==> src/rtl/fetch_pkg.sv <==
// rtl/fetch_pkg.sv - shared types and constants for the instruction fetch front end
package fetch_pkg;

    localparam logic [31:0] NOP_INSTR = 32'h0000_0013;

    typedef struct packed {
        logic [31:0] ir;
        logic [31:0] pc;
    } fetch_entry_t;

endpackage

==> src/rtl/fetch_fifo.sv <==
// rtl/fetch_fifo.sv - circular buffer of fetched {ir, pc} entries with synchronous clear
module fetch_fifo
    import fetch_pkg::*;
#(
    parameter int DEPTH = 4,
    localparam int AW = $clog2(DEPTH),
    localparam int CW = AW + 1
) (
    input  logic         clk,
    input  logic         rst_n,
    input  logic         clear_i,
    input  logic         push_i,
    input  fetch_entry_t push_data_i,
    input  logic         pop_i,
    output logic         full_o,
    output logic         empty_o,
    output logic [CW-1:0] count_o,
    output fetch_entry_t head_o
);

    logic [AW-1:0] wr_ptr_q, wr_ptr_d;
    logic [AW-1:0] rd_ptr_q, rd_ptr_d;
    logic [CW-1:0] count_q, count_d;
    fetch_entry_t  mem_q [DEPTH];

    logic do_push;
    logic do_pop;

    assign full_o  = (count_q == CW'(DEPTH));
    assign empty_o = (count_q == '0);
    assign count_o = count_q;
    assign head_o  = mem_q[rd_ptr_q];

    // A push into a full buffer is legal only when the head leaves the same cycle.
    assign do_pop  = pop_i && !empty_o && !clear_i;
    assign do_push = push_i && (!full_o || do_pop) && !clear_i;

    always_comb begin
        wr_ptr_d = wr_ptr_q + AW'(do_push);
        rd_ptr_d = rd_ptr_q + AW'(do_pop);
        count_d  = count_q + CW'(do_push) - CW'(do_pop);
        if (clear_i) begin
            wr_ptr_d = '0;
            rd_ptr_d = '0;
            count_d  = '0;
        end
    end

    always_ff @(posedge clk or negedge rst_n) begin
        if (!rst_n) begin
            wr_ptr_q <= '0;
            rd_ptr_q <= '0;
            count_q  <= '0;
        end else begin
            wr_ptr_q <= wr_ptr_d;
            rd_ptr_q <= rd_ptr_d;
            count_q  <= count_d;
        end
    end

    always_ff @(posedge clk) begin
        if (do_push) begin
            mem_q[wr_ptr_q] <= push_data_i;
        end
    end

endmodule

==> src/rtl/fetch_queue.sv <==
// rtl/fetch_queue.sv - PC generation, credit-limited imem requests and decode-side fetch buffer
module fetch_queue
    import fetch_pkg::*;
#(
    parameter logic [31:0] RESET_PC = 32'h0000_0000,
    parameter int          DEPTH    = 4
) (
    input  logic        CLK,
    input  logic        RST_N,
    output logic        imem_req_valid,
    input  logic        imem_req_ready,
    output logic [31:0] imem_req_addr,
    input  logic        imem_rsp_valid,
    input  logic [31:0] imem_rsp_data,
    input  logic        redirect_valid,
    input  logic [31:0] redirect_pc,
    input  logic        id_ready,
    output logic        id_valid,
    output logic [31:0] id_ir,
    output logic [31:0] id_pc
);

    localparam int CW = $clog2(DEPTH) + 1;

    logic [31:0]   fetch_pc_q, fetch_pc_d;
    logic [31:0]   rsp_pc_q, rsp_pc_d;
    logic [CW-1:0] inflight_q, inflight_d;
    logic [CW-1:0] drop_cnt_q, drop_cnt_d;

    logic          fifo_full;
    logic          fifo_empty;
    logic [CW-1:0] fifo_count;
    fetch_entry_t  fifo_head;
    fetch_entry_t  push_entry;

    logic [CW:0]   credit_used;
    logic          req_fire;
    logic          rsp_accept;
    logic          rsp_drop;
    logic          push;
    logic          pop;
    logic [31:0]   redirect_aligned;
    logic          unused_pc_lsb;

    assign redirect_aligned = {redirect_pc[31:2], 2'b00};
    assign unused_pc_lsb    = ^redirect_pc[1:0];

    // Buffered plus outstanding words never exceed DEPTH, so every response has a slot.
    assign credit_used    = {1'b0, fifo_count} + {1'b0, inflight_q};
    assign imem_req_valid = RST_N && (credit_used < (CW+1)'(DEPTH)) && !redirect_valid;
    assign imem_req_addr  = fetch_pc_q;
    assign req_fire       = imem_req_valid && imem_req_ready;

    assign rsp_accept = imem_rsp_valid && (inflight_q != '0);
    assign rsp_drop   = rsp_accept && (drop_cnt_q != '0);
    assign push       = rsp_accept && !rsp_drop && !redirect_valid;
    assign push_entry = '{ir: imem_rsp_data, pc: rsp_pc_q};

    assign id_valid = !fifo_empty && !redirect_valid;
    assign pop      = id_valid && id_ready;
    assign id_ir    = fifo_empty ? NOP_INSTR : fifo_head.ir;
    assign id_pc    = fifo_empty ? 32'h0000_0000 : fifo_head.pc;

    always_comb begin
        fetch_pc_d = fetch_pc_q;
        rsp_pc_d   = rsp_pc_q;
        inflight_d = inflight_q + CW'(req_fire) - CW'(rsp_accept);
        drop_cnt_d = drop_cnt_q;
        if (redirect_valid) begin
            // Everything still outstanding after this cycle belongs to the old stream.
            fetch_pc_d = redirect_aligned;
            rsp_pc_d   = redirect_aligned;
            drop_cnt_d = inflight_q - CW'(rsp_accept);
        end else begin
            if (req_fire) fetch_pc_d = fetch_pc_q + 32'd4;
            if (rsp_drop) drop_cnt_d = drop_cnt_q - CW'(1);
            if (push)     rsp_pc_d   = rsp_pc_q + 32'd4;
        end
    end

    always_ff @(posedge CLK or negedge RST_N) begin
        if (!RST_N) begin
            fetch_pc_q <= RESET_PC;
            rsp_pc_q   <= RESET_PC;
            inflight_q <= '0;
            drop_cnt_q <= '0;
        end else begin
            fetch_pc_q <= fetch_pc_d;
            rsp_pc_q   <= rsp_pc_d;
            inflight_q <= inflight_d;
            drop_cnt_q <= drop_cnt_d;
        end
    end

    fetch_fifo #(
        .DEPTH (DEPTH)
    ) u_fifo (
        .clk         (CLK),
        .rst_n       (RST_N),
        .clear_i     (redirect_valid),
        .push_i      (push),
        .push_data_i (push_entry),
        .pop_i       (pop),
        .full_o      (fifo_full),
        .empty_o     (fifo_empty),
        .count_o     (fifo_count),
        .head_o      (fifo_head)
    );

    rsp_without_request: assert property (@(posedge CLK) disable iff (!RST_N)
        !(imem_rsp_valid && inflight_q == '0));

    push_into_full: assert property (@(posedge CLK) disable iff (!RST_N)
        !(push && fifo_full && !pop));

endmodule
==> config.mk <==
export PLATFORM = asap7
export DESIGN_NAME = fetch_queue
export DESIGN_NICKNAME = d
export VERILOG_FILES = /design/src/rtl/fetch_pkg.sv /design/src/rtl/fetch_fifo.sv /design/src/rtl/fetch_queue.sv
export SDC_FILE = /design/constraint.sdc
export NUM_CORES = 1
export LEC_CHECK = 0
export ABC_AREA = 1
export BUFFER_PORTS_ARGS = -buffer_cell BUFx2_ASAP7_75t_R
export CORE_MARGIN = 1
export CORE_UTILIZATION = 60
export CORNER = TC
export CTS_BUF_LIST = BUFx4_ASAP7_75t_R
export DETAILED_ROUTE_END_ITERATION = 10
export HOLD_SLACK_MARGIN = 12.0
export PLACE_DENSITY = 0.82
export REMOVE_ABC_BUFFERS = 1
export SLEW_MARGIN = 5
export SYNTH_ARGS = -nofsm -noshare
export SYNTH_HDL_FRONTEND = slang
export SYNTH_SLANG_ARGS = --single-unit
==> constraint.sdc <==
# times in ps, capacitances in fF
create_clock -name CLK -period 860 [get_ports CLK]
set_input_delay 258 -clock CLK [delete_from_list [all_inputs] [get_ports CLK]]
set_output_delay 258 -clock CLK [all_outputs]
set_load 3 [all_outputs]
==> results of run 1 <==
-- placed cells by master (no fill, tap or decap), types with 5 or more instances in the layout --
cell type / netlist / routed
AND2x2: 51 / 51
AND3x1: 34 / 34
AND4x1: 7 / 7
AO21x1: 347 / 347
AO221x1: 5 / 5
AOI21x1: 96 / 96
BUFx2: 84 / 161
BUFx3: 27 / 12
BUFx4: 0 / 85
BUFx6f: 3 / 5
DFFASRHQNx1: 73 / 73
DFFHQNx1: 248 / 248
INVx1: 124 / 122
INVx2: 4 / 10
NAND2x1: 235 / 235
NAND2x2: 5 / 5
NAND3x1: 6 / 6
NOR2x1: 65 / 65
OA211x2: 5 / 5
OA21x2: 193 / 193
OAI21x1: 108 / 108
OR3x1: 14 / 14
TIEHIx1: 1 / 73
XOR2x2: 21 / 21
-- state kept, by name (all words and copies together) (netlist names) --
register and count:
inflight_q 3, rsp_pc_q 30, u_fifo.count_o 3, imem_req_addr 30
u_fifo.rd_ptr_q 2, u_fifo.wr_ptr_q 2, u_fifo.mem_q 248, drop_cnt_q 3
-- Yosys cell counts (all sizes together) (3+ instances only) --
library cell | number | share of area
AO221 | 5 | 0.0031
BUF | 135 | 0.049
OA211 | 5 | 0.0025
DFFASRHQN | 73 | 0.12
AOI211 | 4 | 0.0030
NAND2 | 240 | 0.090
NAND3 | 6 | 0.0041
DFFHQN | 248 | 0.31
NOR2 | 69 | 0.026
XOR2 | 21 | 0.014
INV | 128 | 0.024
AO21 | 347 | 0.13
OR3 | 14 | 0.0052
AOI21 | 96 | 0.047
AND2 | 53 | 0.020
AND4 | 7 | 0.0030
OAI21 | 108 | 0.053
NOR3 | 3 | 0.0020
OA21 | 193 | 0.083
OR2 | 3 | 0.0011
AND3 | 34 | 0.013
-- layer usage --
metal,vias up,routed length [um],share of wire,global-route usage
M7,-,0,0,0
M6,0,2,0.00041,0
M5,2,108,0.022,0.0218
M4,132,589,0.12,0.0330
M3,1114,2360,0.48,0.246
M2,9223,1820,0.37,0.295
M1,6320,-,-,-
-- cell families after synthesis --
group	after synthesis	share of synthesized area
buffers and inverters	263	0.0731
AOI/OAI and AO/OA	762	0.322
other	2	0.000369
DFF	321	0.422
adders and majority gates	3	0.00228
xor gates and xnor gates	22	0.0149
and+or+nand+nor	432	0.166
-- area by class of cell --
class	count	area, um2
Timing Repair Buffer	180	13.9
Multi-Input combinational cell	1219	120
Tie cell	77	3.37
Clock buffer	85	8.68
Clock inverter	6	0.365
Sequential cell	321	100
Tap cell	146	4.26
Fill cell	2049	135
Inverter	128	5.70
-- power breakdown --
group	internal, mW	switching [mW]
clock	0.176	0.156
combinational	0.291	0.344
sequential	0.585	0.0717
-- final timing paths --
path                       slack [ps]                from                  end  cells past startpoint
setup reg to reg                  364       inflight_q[0]    imem_req_addr[16]                     10
max in group asynchronous         591               RST_N         rsp_pc_q[10]                      2
hold reg to reg                    52        rsp_pc_q[27]  u_fifo.mem_q[1][27]                      1
min in group asynchronous         212               RST_N    u_fifo.count_o[2]                      2
setup / recovery                  139  u_fifo.rd_ptr_q[0]            id_pc[15]                      6
hold / removal                     52        rsp_pc_q[27]  u_fifo.mem_q[1][27]                      1
-- stage by stage --
step	TNS [ps]	instances
after detailed placement	0	2071
final	0	2162
after global routing	0	2162
after global placement	0	2071
after floorplan	-21366	1745
after CTS	0	2162
-- worst register-to-register path, stage by stage, from the launching register on --
cell and delay, ps:
DFFASRHQNx1 78, INVx2 17, NAND2x1 15, AO21x1 17, AND3x1 37, NAND2x1 14, BUFx3 40, NAND2x1 82
INVx1 119, AOI21x1 48, OAI21x1 16
==> run_results.csv, run 1 <==
group,metric,value,unit
run_status,status,"finished, violations left",
run_status,violations,"slew limit",
timing,max_freq,1.39,GHz
grt,grt_overflow,0,
clock_tree,cts_max_level,2,
timing,slew_violations,35,
power,max-vdd-ir-drop,0.00267,V
die,boundaryPins,168,
clock_tree,holdBufCountCts,0,
worst_setup_path,cp_data_arrival_time,463,ps
grt,grt_pass1_vias,15354,
drt,vias_per_cell,7.77,
die,initial_core_util,0.607,
drt,drc,0,
worst_setup_path,worstSetupPathType,"flop to output port",
synthesis,synthArstFlopShare,0.227,
timing,period_needed,721,ps
synthesis,ys_seq_area_frac,0.422,
die,dieArea,479,um2
worst_setup_path,critPathSlowestCell,"INVx3",
timing,final-setup-viol-count,0,
place,dp_slack,145,ps
worst_setup_path,max_stage_delay,82,ps
synthesis,synth-main-ff-cell,"DFFHQNx1",
worst_setup_path,worstPathBufferInverterCount,3,
timing,maxSlewHeadroom,-0.0560,
run,cap_violations,0,
worst_setup_path,path_common_cell,"AO21x1",
clock_tree,clk_latency,103,ps
place,place.gp.congestion,0.542,
worst_setup_path,cpLargestDelayFamily,"buffers and inverters",
clock_tree,path_clk_slew,18,ps
synthesis,netlist_instances,1805,
grt,track_usage,0.122,
timing,layout_setup_ws,139,ps
drt,wire_per_inst,2.26,um
clock_tree,cts_resized,0,
die,core,391,um2
worst_setup_path,worstPathRequired,602,ps
worst_setup_path,end_kind,"output port",
power,p_total,1.63,mW
timing,tightest_slew,338,ps
drt,via_count,16791,
drt,firstDrtPassIters,4,
clock_tree,clock-sinks,321,
synthesis,synth_area,237,um2
synthesis,ys_seq_elements,321,
timing,timing.hold.ws,52.5,ps
worst_setup_path,crit_chain,"INVx3 -> BUFx6f -> AO21x1 -> AO21x1 -> AOI21x1 -> BUFx2",
cells_and_area,diodes,0,
power,power_density,6350,mW/mm2
die,num_rows,73,
clock_tree,cts_setup_buffers,0,
die,die_x,21.9,um
drt,drt_iter0_drc,375,
place,io_buffers,161,
timing,rsz0062_at_grt,"no",
drt,ant_nets,0,
worst_setup_path,worst-path-max-fanout,78,
power,power_leakage,219,nW
worst_hold_path,hp-class,"flop to flop",
cells_and_area,drive_gt1_frac,0.279,
clock_tree,cts_buffer_depth,3,
worst_setup_path,crit_path_start_kind,"flop",
timing,final_hold_viol_count,0,
synthesis,syn-mean-instance-area,0.131,um2
clock_tree,root_buffer,"BUFx4",
place,dpl.hpwl,3.02,mm
clock_tree,cts_inserted_buffers,55,
drt,wl,4.88,mm
cells_and_area,nNetsFinal,2054,
grt,grt_pass1_wl,7.73,mm
grt,grt_max_degree,125,
synthesis,synthDistinctLibCells,39,
place,place_area,247,um2
cells_and_area,area.growth.synth_to_final,7.96,%
timing,finalCritPeriodShare,0.839,
cells_and_area,final_area,256,um2
clock_tree,cts_tree,"built",
die,die_h,21.9,um
cells_and_area,fin_util,0.655,
timing,skew,7.84,ps
synthesis,ys_warn_count,1,
Note: power is estimated with default switching activity, not from simulation.
==> inputs of run 2 (changes only) <==
Settings changed: ABC_AREA 1 to 0.
Clock period 860 ps to 695 ps, I/O delays scaled along.
==> run 2 against run 1 <==
Against the previous run: the run now ends clean; utilization is 0.13 points higher; setup slack worse by 75 ps; critical path depth is 2 lower; hold slack better by 0.93 ps; sequential power is 29% higher; critical endpoint is now id_pc[29].
==> run_results.csv, run 2 <==
group,metric,value,unit
power,power_leakage,226,nW
grt,grt_pass1_vias,15108,
synthesis,ys_top_cells_by_area,"DFFHQNx1 31%, DFFASRHQNx1 12%, NAND2x1 7.7%",
cells_and_area,final_common_cell,"DFFHQNx1",
power,comb_power_share,0.394,
synthesis,netlist.top_cell.by_area,"DFFHQNx1",
synthesis,synth_top_area_frac,0.307,
run_status,status,"finished, final reports clean",
place,dpl.hpwl,3.06,mm
grt,track_usage,0.120,
synthesis,synthDistinctLibCells,42,
place,dp_slack,100,ps
clock_tree,cts_inserted_buffers,56,
clock_tree,cts_setup_buffers,0,
cells_and_area,largest_reg_flops,248,
place,place_area,246,um2
power,max-vdd-ir-drop,0.00256,V
cells_and_area,regMostFlops,"u_fifo.mem_q",
clock_tree,cts_buffer_depth,3,
drt,wire_per_inst,2.23,um
run,cap_violations,0,
timing,rsz0062_at_grt,"no",
grt,grt_overflow,0,
synthesis,synth_comb_area_leader,"compound AO/OA/AOI/OAI gates",
drt,drt_iter0_drc,424,
timing,period_needed,632,ps
cells_and_area,final_cell_mix,"248 x DFFHQNx1, 207 x NAND2x1, 181 x AO21x1",
timing,max_freq,1.58,GHz
timing,layout_setup_ws,63.4,ps
power,switching_power,696,uW
drt,wl_m2,1.78,mm
timing,tightest_slew,260,ps
synthesis,syn-mean-instance-area,0.130,um2
synthesis,synth-simple-area-share,0.222,
synthesis,synthAdderAreaFrac,0.00229,
die,boundaryPins,168,
grt,grt_pass1_wl,7.57,mm
worst_setup_path,end_kind,"output port",
worst_setup_path,worst-path-max-fanout,96,
worst_setup_path,cp_data_arrival_time,423,ps
synthesis,synth_xor_area_frac,0.0184,
drt,route.m3.wl,2.33,mm
drt,drc,0,
grt,grt_max_degree,117,
clock_tree,path_clk_slew,17,ps
clock_tree,cts_tree,"built",
cells_and_area,num-fill-cells,2023,
drt,vias_per_cell,7.71,
synthesis,synth-main-ff-cell,"DFFHQNx1",
place,place.gp.congestion,0.565,
power,internal_power,1.42,mW
die,core,390,um2
clock_tree,cts_resized,0,
drt,firstDrtPassIters,4,
power,power_density,8280,mW/mm2
die,die_x,21.8,um
worst_setup_path,worstPathRequired,487,ps
cells_and_area,area.growth.synth_to_final,8.54,%
power,p_clk_frac,0.206,
synthesis,synth_compound_area_frac,0.250,
power,swShare,0.329,
synthesis,ys_warn_count,1,
timing,final-setup-viol-count,0,
timing,finalCritPeriodShare,0.909,
synthesis,synth_commonest_cells,"248 x DFFHQNx1, 207 x NAND2x1, 181 x AO21x1, 181 x INVx1, 148 x BUFx2",
cells_and_area,diodes,0,
synthesis,netlist_instances,1816,
drt,via_count,16710,
clock_tree,root_buffer,"BUFx4",
drt,wl,4.84,mm
timing,maxSlewHeadroom,0.186,
timing,slew_violations,0,
cells_and_area,final_area,256,um2
drt,route.m4.wl,620,um
die,dieArea,476,um2
timing,skew,8.34,ps
place,io_buffers,161,
synthesis,ys_seq_area_frac,0.424,
cells_and_area,nNetsFinal,2052,
worst_hold_path,hp-class,"flop to flop",
worst_setup_path,crit_path_start_kind,"flop",
synthesis,synthArstFlopShare,0.227,
synthesis,ys_seq_elements,321,
die,initial_core_util,0.605,
clock_tree,clk_latency,103,ps
worst_setup_path,worstSetupPathType,"flop to output port",
clock_tree,holdBufCountCts,0,
cells_and_area,drive_gt1_frac,0.376,
power,seqPwrFrac,0.399,
clock_tree,clock-sinks,321,
die,num_rows,73,
timing,final_hold_viol_count,0,
synthesis,synthMostInstantiatedCell,"DFFHQNx1",
timing,timing.hold.ws,53.4,ps
die,die_h,21.8,um
clock_tree,cts_max_level,2,
drt,ant_nets,0,
synthesis,synth_area,236,um2
-- run 2: metal layers --
layer,global-route usage,vias up,share of wire
M6,0,0,0
M5,0.0244,0,0.023
M4,0.0339,148,0.13
M7,0,-,0
M1,-,6344,-
M3,0.239,1096,0.48
M2,0.291,9122,0.37
-- run 2: cell type report --
type / count / area [um2] / share of cell area
Tap cell: 146 / 4.26 / 0.0166
Sequential cell: 321 / 100 / 0.391
Multi-Input combinational cell: 1158 / 116 / 0.454
Clock inverter: 5 / 0.306 / 0.00120
Timing Repair Buffer: 184 / 14.0 / 0.0549
Clock buffer: 94 / 9.59 / 0.0375
Tie cell: 77 / 3.37 / 0.0132
Inverter: 182 / 8.02 / 0.0313
-- run 2: power by group through the flow --
stage	Clock [mW]	Combinational [mW]	Sequential (mW)
5_1_grt	0.458	0.873	0.853
3_3_place_gp	0	0.826	0.862
4_1_cts	0.438	0.837	0.845
3_5_place_dp	0	0.834	0.864
6_report	0.437	0.834	0.846
2_1_floorplan	0	0.659	0.868
-- run 2: cells by family (layout without fill, tap and decap cells) --
logic type | after synthesis | count (layout)
AO/OA/AOI/OAI | 551 | 551
AND/OR/NAND/NOR | 577 | 577
flip-flops | 321 | 321
adder cells (fa/ha/maj) | 3 | 3
buffers and inverters | 335 | 465
XOR/XNOR | 27 | 27
other | 2 | 77
-- run 2: path summary, 6_finish.rpt --
kind	startpoint	endpoint	slack, ps	cells past startpoint
max	u_fifo.rd_ptr_q[1]	id_pc[29]	63	4
min	u_fifo.mem_q[1][2]	u_fifo.mem_q[1][2]	53	1
max reg2reg	u_fifo.count_o[0]	u_fifo.count_o[2]	234	9
min reg2reg	u_fifo.mem_q[1][2]	u_fifo.mem_q[1][2]	53	1
max in group asynchronous	RST_N	imem_req_addr[23]	456	2
min in group asynchronous	RST_N	imem_req_addr[2]	109	1
-- run 2: critical path, stage by stage, from the launching register on --
cell         delay [ps]
DFFASRHQNx1          74
BUFx6f               42
OA211x2              78
OA21x2               27
BUFx2                25
-- run 2: metrics by stage --
stage | cells | total power, mW | TNS, ps | util
2_1_floorplan | 1738 | 1.53 | -32206 | -
3_3_place_gp | 2068 | 1.69 | 0 | 0.631
3_5_place_dp | 2068 | 1.70 | 0 | 0.631
4_1_cts | 2167 | 2.12 | 0 | 0.657
5_1_grt | 2167 | 2.18 | 0 | 0.657
6_report | 2167 | 2.12 | 0 | 0.657
==> inputs of run 3 (changes only) <==
--- a/config.mk
+++ b/config.mk
@@ -13,2 +13,3 @@
 export CTS_BUF_LIST = BUFx4_ASAP7_75t_R
+export CTS_CLUSTER_SIZE = 16
 export DETAILED_ROUTE_END_ITERATION = 10
==> constraint.sdc (replaced) <==
# times in ps, capacitances in fF
create_clock -name CLK -period 700 [get_ports CLK]
set_input_delay 210 -clock CLK [delete_from_list [all_inputs] [get_ports CLK]]
set_output_delay 210 -clock CLK [all_outputs]
set_load 1 [all_outputs]
==> run 3 against run 2 <==
Against the previous run: combinational power is 8.8% lower; global-route usage increased by 0.12 points; via count down 0.59%; clock skew rose by 0.63 ps; sequential share of layout area about the same; critical path type unchanged; setup slack better by 9.9 ps; die area did not move; sequential power decreased by 0.7%; largest power group unchanged.
==> run_results.csv, run 3 (synthesis gave the netlist of run 2 again) <==
group,metric,value,unit
timing,final_hold_viol_count,0,
drt,drt_iter0_drc,444,
cells_and_area,area.growth.synth_to_final,8.63,%
worst_setup_path,crit_chain,"BUFx6f -> NAND2x1 -> OA211x2 -> OR3x1 -> BUFx2",
drt,firstDrtPassIters,4,
timing,final-setup-viol-count,0,
power,power_density,7850,mW/mm2
cells_and_area,largest_reg_flops,248,
drt,ant_nets,0,
place,dpl.hpwl,3.11,mm
worst_hold_path,min_path_cells,1,
worst_hold_path,hp-start,"u_fifo.mem_q[0][2]",
timing,finalCritPeriodShare,0.895,
clock_tree,clock-sinks,321,
clock_tree,cts_buffer_depth,3,
run_status,status,"finished, final reports clean",
clock_tree,holdBufCountCts,0,
clock_tree,cts_setup_buffers,0,
drt,drc,0,
timing,layout_setup_ws,73.3,ps
worst_setup_path,timing.rr.start,"u_fifo.count_o[1]",
cells_and_area,final_area,256,um2
power,internal_power,1.38,mW
die,initial_core_util,0.605,
timing,tightest_slew,235,ps
drt,wire_per_inst,2.24,um
worst_setup_path,critPathSlowestCell,"DFFASRHQNx1",
worst_setup_path,crit_path_start_kind,"flop",
power,p_clk_frac,0.203,
place,io_buffers,161,
worst_setup_path,worstRegToRegCells,9,
power,comb_power_share,0.379,
grt,grt_max_degree,68,
cells_and_area,drive_gt1_frac,0.376,
timing,period_needed,627,ps
timing,max_freq,1.60,GHz
timing,slew_violations,0,
die,boundaryPins,168,
clock_tree,cts_max_level,2,
cells_and_area,regMostFlops,"u_fifo.mem_q",
power,switching_power,629,uW
worst_setup_path,r2r-end,"u_fifo.count_o[2]",
cells_and_area,final_cell_mix,"248 x DFFHQNx1, 207 x NAND2x1, 182 x INVx1",
timing,rsz0062_at_grt,"no",
drt,vias_per_cell,7.65,
drt,wl,4.86,mm
clock_tree,cts_resized,0,
power,power_leakage,227,nW
die,core,390,um2
worst_setup_path,reg2reg_setup_slack,248,ps
place,place_area,247,um2
cells_and_area,final_common_cell,"DFFHQNx1",
die,die_h,21.8,um
clock_tree,cts_inserted_buffers,54,
place,place.gp.congestion,0.561,
worst_setup_path,worstSetupPathType,"flop to output port",
drt,via_count,16612,
power,seqPwrFrac,0.418,
worst_setup_path,max_stage_delay,133,ps
worst_hold_path,hold_end,"u_fifo.mem_q[0][2]",
clock_tree,root_buffer,"BUFx4",
worst_hold_path,hp-class,"flop to flop",
grt,grt_overflow,0,
worst_setup_path,worst-path-max-fanout,44,
place,dp.cells,2076,
die,num_rows,73,
run,cap_violations,0,
timing,skew,8.98,ps
die,dieArea,476,um2
clock_tree,clk_latency,104,ps
timing,maxSlewHeadroom,0.266,
grt,grt_pass1_vias,15325,
worst_setup_path,worstPathRequired,490,ps
cells_and_area,nNetsFinal,2058,
grt,track_usage,0.121,
grt,grt_pass1_wl,7.64,mm
place,dp_slack,102,ps
cells_and_area,fin_cells,2172,
worst_setup_path,crit_path_start,"u_fifo.rd_ptr_q[1]",
power,max-vdd-ir-drop,0.00354,V
clock_tree,path_clk_slew,19,ps
worst_setup_path,end_kind,"output port",
clock_tree,cts_tree,"built",
power,swShare,0.313,
die,die_x,21.8,um
worst_setup_path,cp_data_arrival_time,417,ps
cells_and_area,diodes,0,
[run 3: cell types whose count changed in the layout (fill, tap and decap cells not counted)]
cell,previous run,this run
BUFx6f,5,9
BUFx4,94,82
BUFx3,18,22
INVx2,6,12
INVx1,179,182
INVx4,0,1
INVx3,2,1
[run 3: metrics by stage]
step	TNS, ps	util	power [mW]	hold slack (ps)
finish	0	0.657	2.01	54.0
global route	0	0.657	2.08	55.2
CTS	0	0.657	2.02	54.2
detailed placement	0	0.634	1.62	53.9
global placement	0	0.634	1.61	53.1
floorplan	-31656	-	1.45	52.1
[run 3: layer usage]
| metal | routed length [um] | global-route usage | share of wire | vias up |
|---|---|---|---|---|
| M5 | 131 | 0.0283 | 0.027 | 0 |
| M1 | - | - | - | 6355 |
| M6 | 0 | 0 | 0 | 0 |
| M7 | 0 | 0 | 0 | - |
| M3 | 2300 | 0.239 | 0.47 | 1152 |
| M2 | 1790 | 0.290 | 0.37 | 8957 |
| M4 | 640 | 0.0373 | 0.13 | 148 |
[run 3: how the worst max path moves through the flow]
stage | end | cells past startpoint
2_1_floorplan | id_ir[10] | 2
3_3_place_gp | imem_req_valid | 5
3_5_place_dp | imem_req_valid | 5
4_1_cts | id_ir[1] | 5
5_1_grt | id_ir[1] | 5
6_report | id_ir[1] | 5
[run 3: worst max-delay path: cells and delay by family, from the launching register on]
kind / cells / cell delay (ps)
AOI/OAI and AO/OA: 1 / 37
and+or+nand+nor: 2 / 46
buffers and inverters: 2 / 87
DFF: 1 / 133
[run 3: layout make-up]
| class | instances | area (um2) |
|---|---|---|
| well taps | 146 | 4.26 |
| flip-flops and latches | 321 | 100 |
| clock inverters | 14 | 0.802 |
| multi-input cells | 1158 | 116 |
| tie cells | 77 | 3.37 |
| fillers | 2036 | 134 |
| inverters | 182 | 8.02 |
| clock buffers | 82 | 8.37 |
| repair buffers | 192 | 15.0 |
[run 3: power by group through the flow]
stage	clock, mW	sequential, mW	combinational [mW]
final	0.409	0.840	0.761
after global routing	0.432	0.848	0.799
after CTS	0.411	0.840	0.765
after detailed placement	0	0.859	0.762
after global placement	0	0.856	0.754
after floorplan	0	0.862	0.590
